## config.mk

```make
export PLATFORM = ihp-sg13g2
export DESIGN_NAME = ble_tx_fifo_sched
export DESIGN_NICKNAME = d
export VERILOG_FILES = /design/src/rtl/ble_tx_sched_pkg.sv /design/src/rtl/ble_rr_arbiter2.sv /design/src/rtl/ble_tx_fifo_sched.sv
export SDC_FILE = /design/constraint.sdc
export NUM_CORES = 1
export LEC_CHECK = 0
export ABC_AREA = 1
export BUFFER_PORTS_ARGS = -buffer_cell sg13g2_buf_2
export CAP_MARGIN = 20
export CORE_MARGIN = 20
export CORE_UTILIZATION = 47
export CTS_CLUSTER_SIZE = 4
export DETAILED_ROUTE_END_ITERATION = 7
export PLACE_DENSITY = 0.82
export SKIP_CTS_REPAIR_TIMING = 1
export SLEW_MARGIN = 20
export SYNTH_ARGS = -nofsm -noshare
export SYNTH_HDL_FRONTEND = slang
export SYNTH_HIERARCHICAL = 1
export SYNTH_SLANG_ARGS = --single-unit
```

## constraint.sdc

```tcl
create_clock -name W_CLK -period 2 [get_ports W_CLK]
set_input_delay 0.4 -clock W_CLK [delete_from_list [all_inputs] [get_ports W_CLK]]
set_output_delay 0.4 -clock W_CLK [all_outputs]
set_load 0.05 [all_outputs]
```

## src/rtl/ble_tx_sched_pkg.sv

```systemverilog
// Shared types and constants for the BLE TX FIFO write-port scheduler.
package ble_tx_sched_pkg;

  localparam int SW_DEF = 17;

  typedef enum logic [1:0] {
    IDLE = 2'd0,
    LOAD = 2'd1,
    DONE = 2'd2
  } sched_state_e;

  // Index of each requester inside the one-hot grant vector.
  localparam logic GNT_IDX_HDR = 1'b0;
  localparam logic GNT_IDX_DMA = 1'b1;

endpackage

```

## src/rtl/ble_rr_arbiter2.sv

```systemverilog
// Two-input round-robin arbiter. Purely combinational; the pointer
// register lives in the parent so the pointer only moves on packet end.
module ble_rr_arbiter2
  import ble_tx_sched_pkg::*;
(
  input  logic [1:0] req_i,
  input  logic       rr_ptr_i,
  input  logic       arb_en_i,
  output logic [1:0] gnt_o
);

  // Favour the requester named by the pointer, else take the other one.
  always_comb begin
    gnt_o = 2'b00;
    if (arb_en_i) begin
      if (rr_ptr_i == GNT_IDX_DMA) begin
        gnt_o = req_i[1] ? 2'b10 : {1'b0, req_i[0]};
      end else begin
        gnt_o = req_i[0] ? 2'b01 : {req_i[1], 1'b0};
      end
    end
  end

endmodule

```

## src/rtl/ble_tx_fifo_sched.sv

```systemverilog
// Packet-level scheduler for the BLE PHY TX FIFO write port.
// Grants whole packets round-robin between the header source (req0) and the
// payload DMA (req1), streams words into the FIFO, stalls on FULL and pulses
// tx_irq when a packet completes.
// Optional: define BLE_TXSCHED_TIMEOUT_EN to abort a packet that stalls for
// TIMEOUT_CYC cycles (tx_abort pulses instead of tx_irq).
module ble_tx_fifo_sched
  import ble_tx_sched_pkg::*;
#(
  parameter int DW          = 32,
  parameter int SW          = SW_DEF,
  parameter int TIMEOUT_CYC = 1024
) (
  input  logic          W_CLK,
  input  logic          W_RST,
  input  logic          req0,
  input  logic          req1,
  input  logic [SW-1:0] size0,
  input  logic [SW-1:0] size1,
  input  logic [DW-1:0] data0,
  input  logic [DW-1:0] data1,
  input  logic          valid0,
  input  logic          valid1,
  output logic          ready0,
  output logic          ready1,
  input  logic          fifo_full,
  output logic          fifo_winc,
  output logic [DW-1:0] fifo_wdata,
  output logic [SW-1:0] fifo_data_size,
  output logic [SW-1:0] fifo_waddr_bits,
  output logic [1:0]    grant,
  output logic          busy,
  output logic          tx_irq,
  output logic          tx_abort
);

  sched_state_e  state_q, state_d;
  logic [1:0]    grant_q, grant_d;
  logic [SW-1:0] cnt_q, cnt_d;
  logic [SW-1:0] size_q, size_d;
  logic          rr_q, rr_d;
  logic [1:0]    arb_gnt;
  logic          valid_g;
  logic [DW-1:0] data_g;

`ifdef BLE_TXSCHED_TIMEOUT_EN
  localparam int TW = $clog2(TIMEOUT_CYC) + 1;
  localparam logic [TW-1:0] STALL_LIM = TW'(TIMEOUT_CYC - 1);
  logic [TW-1:0] stall_q, stall_d;
  logic          abort_q, abort_d;
`endif

  ble_rr_arbiter2 u_arb (
    .req_i    ({req1, req0}),
    .rr_ptr_i (rr_q),
    .arb_en_i (state_q == IDLE),
    .gnt_o    (arb_gnt)
  );

  assign valid_g = grant_q[1] ? valid1 : valid0;
  assign data_g  = grant_q[1] ? data1  : data0;

  // Next-state and FIFO-side outputs; the partial packet is never rewound.
  always_comb begin
    state_d         = state_q;
    grant_d         = grant_q;
    cnt_d           = cnt_q;
    size_d          = size_q;
    rr_d            = rr_q;
    ready0          = 1'b0;
    ready1          = 1'b0;
    fifo_winc       = 1'b0;
    fifo_wdata      = '0;
    tx_irq          = 1'b0;
    tx_abort        = 1'b0;
    busy            = (state_q == LOAD) || (state_q == DONE);
    fifo_data_size  = busy ? size_q : '0;
    fifo_waddr_bits = cnt_q;
    grant           = grant_q;
`ifdef BLE_TXSCHED_TIMEOUT_EN
    stall_d         = stall_q;
    abort_d         = abort_q;
`endif
    case (state_q)
      IDLE: begin
        if (arb_gnt != 2'b00) begin
          grant_d = arb_gnt;
          size_d  = arb_gnt[1] ? size1 : size0;
          cnt_d   = '0;
          state_d = LOAD;
`ifdef BLE_TXSCHED_TIMEOUT_EN
          stall_d = '0;
          abort_d = 1'b0;
`endif
        end
      end
      LOAD: begin
        ready0     = grant_q[0] & ~fifo_full;
        ready1     = grant_q[1] & ~fifo_full;
        fifo_winc  = valid_g & ~fifo_full;
        fifo_wdata = data_g;
        if (fifo_winc) begin
          // Terminal compare before the increment keeps cnt in range at 2^SW-1.
          if (cnt_q == size_q) state_d = DONE;
          else                 cnt_d   = cnt_q + 1'b1;
`ifdef BLE_TXSCHED_TIMEOUT_EN
          stall_d = '0;
        end else if (stall_q == STALL_LIM) begin
          state_d = DONE;
          abort_d = 1'b1;
        end else begin
          stall_d = stall_q + 1'b1;
`endif
        end
      end
      DONE: begin
`ifdef BLE_TXSCHED_TIMEOUT_EN
        tx_irq   = ~abort_q;
        tx_abort = abort_q;
`else
        tx_irq   = 1'b1;
`endif
        rr_d    = grant_q[0];
        grant_d = 2'b00;
        cnt_d   = '0;
        state_d = IDLE;
      end
      default: state_d = IDLE;
    endcase
  end

  // Control and packet registers; reset discards any packet in flight.
  always_ff @(posedge W_CLK or posedge W_RST) begin
    if (W_RST) begin
      state_q <= IDLE;
      grant_q <= 2'b00;
      cnt_q   <= '0;
      size_q  <= '0;
      rr_q    <= GNT_IDX_HDR;
    end else begin
      state_q <= state_d;
      grant_q <= grant_d;
      cnt_q   <= cnt_d;
      size_q  <= size_d;
      rr_q    <= rr_d;
    end
  end

`ifdef BLE_TXSCHED_TIMEOUT_EN
  // Stall watchdog: counts LOAD cycles without a transfer.
  always_ff @(posedge W_CLK or posedge W_RST) begin
    if (W_RST) begin
      stall_q <= '0;
      abort_q <= 1'b0;
    end else begin
      stall_q <= stall_d;
      abort_q <= abort_d;
    end
  end
`endif

endmodule

```

==> out/metrics.cfg, run 1 <==
[sta]
final-max-slew-violation-count = 0
tns_ps = 0
timing.slew.headroom = 0.893
skew_ps = 6.97
finalSetupViolations = 0
fmax_mhz = 561
fin_crit_sh = 0.892
drv_fanout = 0
finalHoldViolations = 0
setup_ws_ps = 216
rsz0062_at_grt = false
period_minus_slack_ps = 1780
tightest_slew_ps = 268

[route]
vias = 3538
drtIter0Drc = 211
ant_nets = 0
wl_per_cell_um = 24.3
viasPerCell = 5.58
routed_wl_um = 15400
drt_first_pass_iters = 4
drcViolationCount = 0

[synthesis]
syn_area_sq_um = 5150
ys_types = 25
synth_warnings = 4
synth_ff_type = dfrbpq_1
synth_fp_nets = 535
yosysSeqAreaShare = 0.371
synthCells = 430
avgSynthCellArea_sq_um = 12.0
ys_ff_latch = 39

[job]
drv_cap = 0

[die]
die_h_um = 145
io_pins = 179
dieArea_sq_um = 20900
die_x_um = 145
rows = 26
initial_core_util = 0.503
core_area_sq_um = 10200
nWellTaps = 0

[layout]
syn2layout_area_growth_pct = 35.5
fin_nets = 740
final_cell_mix = 181 x buf_2, 80 x inv_1, 68 x o21ai_1
drive_above_1_share = 0.320
final_common_cell = buf_2
fin_util = 0.681
finalNonFillerCells = 634
antenna_cells = 0

[clock_network]
cts_sinks = 39
clk_pin_slew_worst_paths_ps = 40
cts-buffers-inserted = 9
cts_buffer_depth = 2
clock_latency_ps = 230
htree_levels = 3
clock-root-buffer = buf_4
tritoncts = done

[pwr]
ir_worst_vdd_mv = 10.4
intPower_mw = 2.21
switching_share = 0.479
power_frac_comb = 0.573
power.switching_mw = 2.03
power_leakage_nw = 240
p_per_area_nw_per_um2 = 607
p_seq_frac = 0.348
power_mw = 4.23
clkPwrFrac = 0.079

[hold_path]
hp-class = reg2reg

[global_routing]
grt-ovfl-total = 0
antenna_found_initial = 0
grt_start_max_net_pins = 9
grt_pass1_vias = 3372
grtUsageTotal = 0.0983
grt_pass1_wl_um = 22900

[placement]
dp.final_hpwl_um = 13300
gp_congestion = 0.620
pre_cts_ws_ps = 333
port_buffers = 177
place_inst = 624

[critical_path]
critPathLaunchType = flip-flop
worst_setup_path_end_kind = primary output
path_max_fanout = 8
worstSetupPathType = reg2out
cp_data_arrival_time_ps = 1380
cp.required_ps = 1600

[outcome]
status = finished clean

[layer usage]
layer	wire (um)	global-route usage
Metal4	562	0.000437
Metal5	0	0
Metal3	6120	0.139
Metal2	8700	0.270
[metrics by stage]
stage / instance area, sq um / hold WS [ps]
after floorplan: 5150 / 281
after global placement: 6830 / 302
after detailed placement: 6830 / 308
after CTS: 6970 / 322
after global routing: 6970 / 346
final: 6970 / 318
[area by class of cell]
cell class | count | area, sq um
fillers | 563 | 3260
multi-input cells | 285 | 2570
flip-flops and latches | 39 | 1910
repair buffers | 218 | 1910
inverters | 81 | 445
clock buffers | 9 | 131
tie cells | 1 | 7.26
clock inverters | 1 | 5.44
[kinds of logic after synthesis]
group / count (synthesis) / synth area share
flops: 39 / 0.371
xor+xnor: 9 / 0.0254
buf+inv: 105 / 0.130
compound gates: 138 / 0.249
other cells: 1 / 0.00141
simple gates: 138 / 0.223
[final timing paths]
check                                 endpoint  cells after the start       start  slack (ps)
setup / recovery                fifo_wdata[30]                      7  state_q[0]         220
hold / removal                       size_q[7]                      2   size_q[7]         320
setup reg to reg           fifo_waddr_bits[11]                     10  state_q[0]         360
hold reg to reg                      size_q[7]                      2   size_q[7]         320
max in group asynchronous            size_q[5]                      4       W_RST        1030
min in group asynchronous                 rr_q                      2       W_RST         550
[Yosys cell counts, types with 3 or more instances]
master / number / area share
xor2_1: 5 / 0.014
a21oi_1: 64 / 0.11
nor2_2: 4 / 0.0085
nand2b_1: 19 / 0.033
buf_1: 21 / 0.030
nand2_1: 25 / 0.035
nand3_1: 25 / 0.044
buf_8: 3 / 0.014
nand2_2: 4 / 0.0085
inv_1: 79 / 0.084
nor3_1: 5 / 0.0088
a221oi_1: 3 / 0.0085
nor2b_1: 3 / 0.0053
o21ai_1: 68 / 0.12
xnor2_1: 4 / 0.011
dfrbpq_1: 39 / 0.37
nor2_1: 47 / 0.066
[flip-flops by register name, indices dropped and copies added (netlist names)]
name,count
grant,2
fifo_waddr_bits,17
rr_q,1
state_q,2
size_q,17
[power groups by stage]
stage               combinational (mW)  clock [mW]  sequential, mW
global route                      2.61       0.368            1.49
detailed placement                2.41           0            1.49
floorplan                         1.71           0            1.49
global placement                  2.36           0            1.48
CTS                               2.42       0.340            1.48
finish                            2.43       0.336            1.47
[critical path, stage by stage (launching register included)]
cell	delay (ps)
dfrbpq_1	230
inv_1	60
nor2_2	140
buf_2	160
buf_1	190
o21ai_1	100
a21oi_1	100
buf_2	170
(Power assumes the default switching activity.)
==> run 2, diff against run 1 <==
CAP_MARGIN = not set   (was 20)
CORE_UTILIZATION = 45   (was 47)
PLACE_DENSITY = 0.79   (was 0.82)
==> run 2 against run 1 <==
Die area grew 3.2%. Critical endpoint is now fifo_data_size[7]. Via count fell by 2.9%. Routed wire length increased by 0.34%. Largest power group unchanged. Highest routed layer unchanged. Critical path depth unchanged. Maximum frequency is 3.3% lower. Worst setup slack got worse by 62 ps. Core utilization is 3.9 points lower. Combinational power barely moved. Design area up 0.21%.
==> out/metrics.cfg, run 2 (same netlist as run 1, synthesis figures left out) <==
[outcome]
status = finished clean  ; unchanged

[route]
wl_metal4_um = 389  ; was 562 um
drtIter0Drc = 167  ; was 211
viasPerCell = 5.40  ; was 5.58
drt_first_pass_iters = 4  ; unchanged
wl_per_cell_um = 24.3  ; about the same
vias = 3434  ; was 3538
drcViolationCount = 0  ; unchanged
metal2Wirelength_um = 8420  ; was 8700 um
ant_nets = 0  ; unchanged
dr_wl_metal3_um = 6620  ; was 6120 um
routed_wl_um = 15400  ; about the same

[sta]
final-max-slew-violation-count = 0  ; unchanged
fin_crit_sh = 0.923  ; was 0.892
period_minus_slack_ps = 1850  ; was 1780 ps
finalHoldViolations = 0  ; unchanged
finalSetupViolations = 0  ; unchanged
skew_ps = 6.74  ; was 6.97 ps
timing.slew.headroom = 0.864  ; was 0.893
tightest_slew_ps = 342  ; was 268 ps
drv_fanout = 0  ; unchanged
setup_ws_ps = 154  ; was 216 ps
fmax_mhz = 542  ; was 561 MHz
tns_ps = 0  ; unchanged
rsz0062_at_grt = false  ; unchanged

[die]
initial_core_util = 0.473  ; was 0.503
dieArea_sq_um = 21600  ; was 20900 sq um
die_x_um = 147  ; was 145 um
io_pins = 179  ; unchanged
rows = 27  ; was 26
nWellTaps = 0  ; unchanged
die_h_um = 147  ; was 145 um
core_area_sq_um = 10900  ; was 10200 sq um

[layout]
fin_nets = 742  ; was 740
final_common_cell = buf_2  ; unchanged
final_cell_mix = 179 x buf_2, 80 x inv_1, 68 x o21ai_1  ; was 181 x buf_2, 80 x inv_1, 68 x o21ai_1
drive_above_1_share = 0.316  ; was 0.320
fillers = 592  ; was 563
fin_util = 0.643  ; was 0.681
antenna_cells = 0  ; unchanged
finalInstanceArea_sq_um = 6990  ; was 6970 sq um
syn2layout_area_growth_pct = 35.8  ; was 35.5%

[global_routing]
grt_pass1_vias = 3375  ; was 3372
antenna_found_initial = 0  ; unchanged
grt_pass1_wl_um = 23100  ; was 22900 um
grtUsageTotal = 0.0961  ; was 0.0983
grt-ovfl-total = 0  ; unchanged
grt_start_max_net_pins = 9  ; unchanged

[critical_path]
worst_setup_path_end_kind = primary output  ; unchanged
critPathLaunchType = flip-flop  ; unchanged
cp.required_ps = 1600  ; about the same
r2r_slack_ps = 310  ; was 360 ps
slowest_delay_ps = 240  ; was 230 ps
cp_data_arrival_time_ps = 1450  ; was 1380 ps
crit_chain = inv_1 > nor2_1 > nor2_1 > buf_1 > buf_1 > nor2_1 > buf_2  ; was inv_1 > nor2_2 > buf_2 > buf_1 > o21ai_1 > a21oi_1 > buf_2
worstSetupPathType = reg2out  ; unchanged
path_max_fanout = 8  ; unchanged
crit_top_cell = nor2_1  ; was buf_2
crit_slowest_cell = dfrbpq_1  ; unchanged

[clock_network]
clock_latency_ps = 230  ; about the same
cts_buffer_depth = 2  ; unchanged
clock-root-buffer = buf_4  ; unchanged
cts-buffers-inserted = 9  ; unchanged
tritoncts = done  ; unchanged
clk_pin_slew_worst_paths_ps = 40  ; about the same
htree_levels = 3  ; unchanged
cts_sinks = 39  ; unchanged

[placement]
pre_cts_ws_ps = 341  ; was 333 ps
placement.cell_area_sq_um = 6850  ; was 6830 sq um
dp.final_hpwl_um = 13200  ; was 13300 um
gp_congestion = 0.639  ; was 0.620
port_buffers = 177  ; unchanged

[job]
drv_cap = 0  ; unchanged

[hold_path]
hp-class = reg2reg  ; unchanged

[pwr]
p_per_area_nw_per_um2 = 609  ; was 607 nW/um^2
power_leakage_nw = 283  ; was 240 nW
ir_worst_vdd_mv = 20.2  ; was 10.4 mV

[run 2: path summary, 6_finish.rpt]
kind	startpoint	to	cells after the start
worst max-delay path	state_q[0]	fifo_data_size[7]	7
worst min-delay path	size_q[7]	size_q[7]	2
worst max register to register	state_q[0]	fifo_waddr_bits[10]	10
worst min register to register	size_q[7]	size_q[7]	2
max in group asynchronous	W_RST	grant[1]	4
min in group asynchronous	W_RST	size_q[8]	2
[run 2: report_power, final]
| part | total (mW) | switching [mW] | internal (mW) |
|---|---|---|---|
| Combinational | 2.44 | 1.75 | 0.697 |
| Sequential | 1.48 | 0.124 | 1.35 |
| Clock | 0.341 | 0.175 | 0.166 |
| Total | 4.26 | 2.04 | 2.21 |
[run 2: critical path, delay by kind of cell, from the launching register on]
| kind | cells | cell delay [ps] |
|---|---|---|
| buffers and inverters | 4 | 500 |
| and+or+nand+nor | 3 | 470 |
| DFF | 1 | 240 |
[run 2: cell type report]
cell class | instances | area [sq um] | share of cell area
Inverter | 81 | 445 | 0.0636
Multi-Input combinational cell | 285 | 2560 | 0.367
Clock inverter | 1 | 5.44 | 0.000779
Clock buffer | 9 | 131 | 0.0187
Tie cell | 1 | 7.26 | 0.00104
Sequential cell | 39 | 1910 | 0.273
Timing Repair Buffer | 220 | 1930 | 0.276
[run 2: layer usage]
metal,GRT usage,vias up,share of wire
Metal5,0,-,0
Metal3,0.144,72,0.43
Metal2,0.254,1532,0.55
Metal4,0,0,0.025
Metal1,-,1830,-
[run 2: through the flow]
stage	instances	hold WS, ps	power (mW)
floorplan	430	281	3.20
global placement	626	299	3.85
detailed placement	626	297	3.91
CTS	636	312	4.27
global route	636	337	4.50
finish	636	316	4.26
==> run 3, diff against run 2 <==
ABC_AREA = not set   (was 1)
MAX_ROUTING_LAYER = Metal4   (was not set)
==> run 3 against run 2 <==
Critical path depth is the same. Synthesized cell count shrank 8.4%. Clock skew shrank 1.5 ps. Maximum frequency grew 0.84%. Sequential share of layout area shrank 0.18 points. Critical endpoint is now fifo_wdata[13].
==> out/metrics.cfg, run 3 <==
[die]
die_h_um = 148  ; was 147 um
core_area_sq_um = 11000  ; was 10900 sq um
nWellTaps = 0  ; unchanged
dieArea_sq_um = 21900  ; was 21600 sq um
initial_core_util = 0.478  ; was 0.473
rows = 27  ; unchanged
die_x_um = 148  ; was 147 um
io_pins = 179  ; unchanged

[sta]
final-max-slew-violation-count = 0  ; unchanged
timing.slew.headroom = 0.878  ; was 0.864
finalHoldViolations = 0  ; unchanged
finalSetupViolations = 0  ; unchanged
setup_ws_ps = 170  ; was 154 ps
rsz0062_at_grt = false  ; unchanged
fin_crit_sh = 0.915  ; was 0.923
fmax_mhz = 546  ; was 542 MHz
tightest_slew_ps = 305  ; was 342 ps
drv_fanout = 0  ; unchanged
period_minus_slack_ps = 1830  ; was 1850 ps
skew_ps = 5.23  ; was 6.74 ps
tns_ps = 0  ; unchanged

[clock_network]
clock_latency_ps = 230  ; about the same
tritoncts = done  ; unchanged
cts_buffer_depth = 2  ; unchanged
cts_sinks = 39  ; unchanged
clock-root-buffer = buf_4  ; unchanged
cts-buffers-inserted = 9  ; unchanged
clk_pin_slew_worst_paths_ps = 40  ; about the same
htree_levels = 3  ; unchanged

[critical_path]
critPathLaunchType = flip-flop  ; unchanged
worst_setup_path_end_kind = primary output  ; unchanged
worstSetupPathType = reg2out  ; unchanged
cp.required_ps = 1600  ; about the same
cp_data_arrival_time_ps = 1430  ; was 1450 ps
path_max_fanout = 8  ; unchanged

[pwr]
intPower_mw = 2.32  ; was 2.21 mW
clkPwrFrac = 0.077  ; was 0.080
p_seq_frac = 0.362  ; was 0.346
switching_share = 0.458  ; was 0.480
power_frac_comb = 0.561  ; was 0.573
p_per_area_nw_per_um2 = 609  ; about the same
power_leakage_nw = 286  ; was 283 nW
power.switching_mw = 1.96  ; was 2.04 mW
ir_worst_vdd_mv = 13.8  ; was 20.2 mV

[layout]
antenna_cells = 0  ; unchanged
fin_nets = 702  ; was 742
final_common_cell = buf_2  ; unchanged
final_cell_mix = 178 x buf_2, 80 x a21oi_1, 41 x nand2_1  ; was 179 x buf_2, 80 x inv_1, 68 x o21ai_1
fillers = 610  ; was 592
multiInputGateArea_sq_um = 3000  ; was 2560 sq um
regArea_sq_um = 1910  ; unchanged
syn2layout_area_growth_pct = 34.2  ; was 35.8%
drive_above_1_share = 0.332  ; was 0.316

[synthesis]
synth_warnings = 4  ; unchanged
synth_fp_nets = 499  ; was 535
synth_common_cells = 80 x a21oi_1, 41 x nand2_1, 39 x dfrbpq_1  ; was 79 x inv_1, 68 x o21ai_1, 64 x a21oi_1
syn_area_sq_um = 5240  ; was 5150 sq um
synthCells = 394  ; was 430
synth_most_common_cell = a21oi_1  ; was inv_1
synth_top_area_cell = dfrbpq_1  ; unchanged
synth_top_area_frac = 0.364  ; was 0.371
synth_ff_type = dfrbpq_1  ; unchanged
synth.area.top_cells = dfrbpq_1 36%, a21oi_1 14%, nand2b_1 5.9%, nand2_1 5.7%, and2_1 4.5%  ; was dfrbpq_1 37%, o21ai_1 12%, a21oi_1 11%, inv_1 8.4%, nor2_1 6.6%
avgSynthCellArea_sq_um = 13.3  ; was 12.0 sq um
ys_ff_latch = 39  ; unchanged
ys_types = 33  ; was 25
yosysSeqAreaShare = 0.364  ; was 0.371

[global_routing]
grtUsageTotal = 0.136  ; was 0.0961
grt-ovfl-total = 0  ; unchanged
grt_start_max_net_pins = 9  ; unchanged
grt_pass1_vias = 3376  ; was 3375
grt_pass1_wl_um = 23600  ; was 23100 um
antenna_found_initial = 0  ; unchanged

[route]
drt_first_pass_iters = 4  ; unchanged
wl_per_cell_um = 26.9  ; was 24.3 um
viasPerCell = 5.80  ; was 5.40
drtIter0Drc = 228  ; was 167
vias = 3454  ; was 3434
ant_nets = 0  ; unchanged
routed_wl_um = 16100  ; was 15400 um
drcViolationCount = 0  ; unchanged

[outcome]
status = finished clean  ; unchanged

[hold_path]
hp-class = reg2reg  ; unchanged

[placement]
dp.final_hpwl_um = 13700  ; was 13200 um
pre_cts_ws_ps = 261  ; was 341 ps
port_buffers = 177  ; unchanged
gp_congestion = 0.792  ; was 0.639

[job]
drv_cap = 0  ; unchanged

run 3: worst paths after layout:
check | start | endpoint | slack (ps) | cells after the start
setup reg to reg | state_q[1] | fifo_waddr_bits[15] | 230 | 10
hold / removal | size_q[10] | size_q[10] | 340 | 2
hold reg to reg | size_q[10] | size_q[10] | 340 | 2
setup / recovery | state_q[0] | fifo_wdata[13] | 170 | 7
max in group asynchronous | W_RST | grant[1] | 1070 | 4
min in group asynchronous | W_RST | fifo_waddr_bits[16] | 430 | 2
run 3: layout make-up:
type | count | share of cell area
Clock inverter | 1 | 0.000774
Sequential cell | 39 | 0.272
Multi-Input combinational cell | 316 | 0.427
Clock buffer | 9 | 0.0186
Inverter | 11 | 0.00851
Timing Repair Buffer | 219 | 0.273
Tie cell | 1 | 0.00103
run 3: cell families after synthesis:
| family | after synthesis | synth area share |
|---|---|---|
| buffers and inverters | 38 | 0.0616 |
| AOI/OAI and AO/OA | 104 | 0.186 |
| and+or+nand+nor | 191 | 0.327 |
| muxes | 3 | 0.0104 |
| DFF | 39 | 0.364 |
| other | 1 | 0.00138 |
| xor gates and xnor gates | 18 | 0.0498 |
run 3: layer usage:
layer,share of wire,vias to the layer above,wire length (um),global-route usage
Metal3,0.45,90,7190,0.152
Metal4,0.033,0,532,0
Metal1,-,1759,-,-
Metal5,0,-,0,-
Metal2,0.52,1605,8340,0.250
run 3: worst max-delay path: stages, from the launching register on:
cell and delay [ps]:
dfrbpq_1 190, buf_1 160, nand2b_1 100, buf_1 170, buf_1 170, buf_1 160, a21oi_1 100, buf_2 170
run 3: power by group through the flow:
stage | clock (mW) | sequential, mW | combinational (mW)
floorplan | 0 | 1.58 | 1.64
global placement | 0 | 1.56 | 2.36
detailed placement | 0 | 1.56 | 2.39
CTS | 0.337 | 1.55 | 2.40
global route | 0.369 | 1.57 | 2.53
finish | 0.330 | 1.55 | 2.40
run 3: through the flow:
step / util / hold WS, ps / cell area, sq um / power (mW) / cells
floorplan: - / 298 / 5240 / 3.21 / 394
global placement: 0.629 / 322 / 6900 / 3.92 / 586
detailed placement: 0.629 / 330 / 6900 / 3.95 / 586
CTS: 0.641 / 340 / 7040 / 4.29 / 596
global route: 0.641 / 355 / 7040 / 4.48 / 596
finish: 0.641 / 335 / 7040 / 4.28 / 596
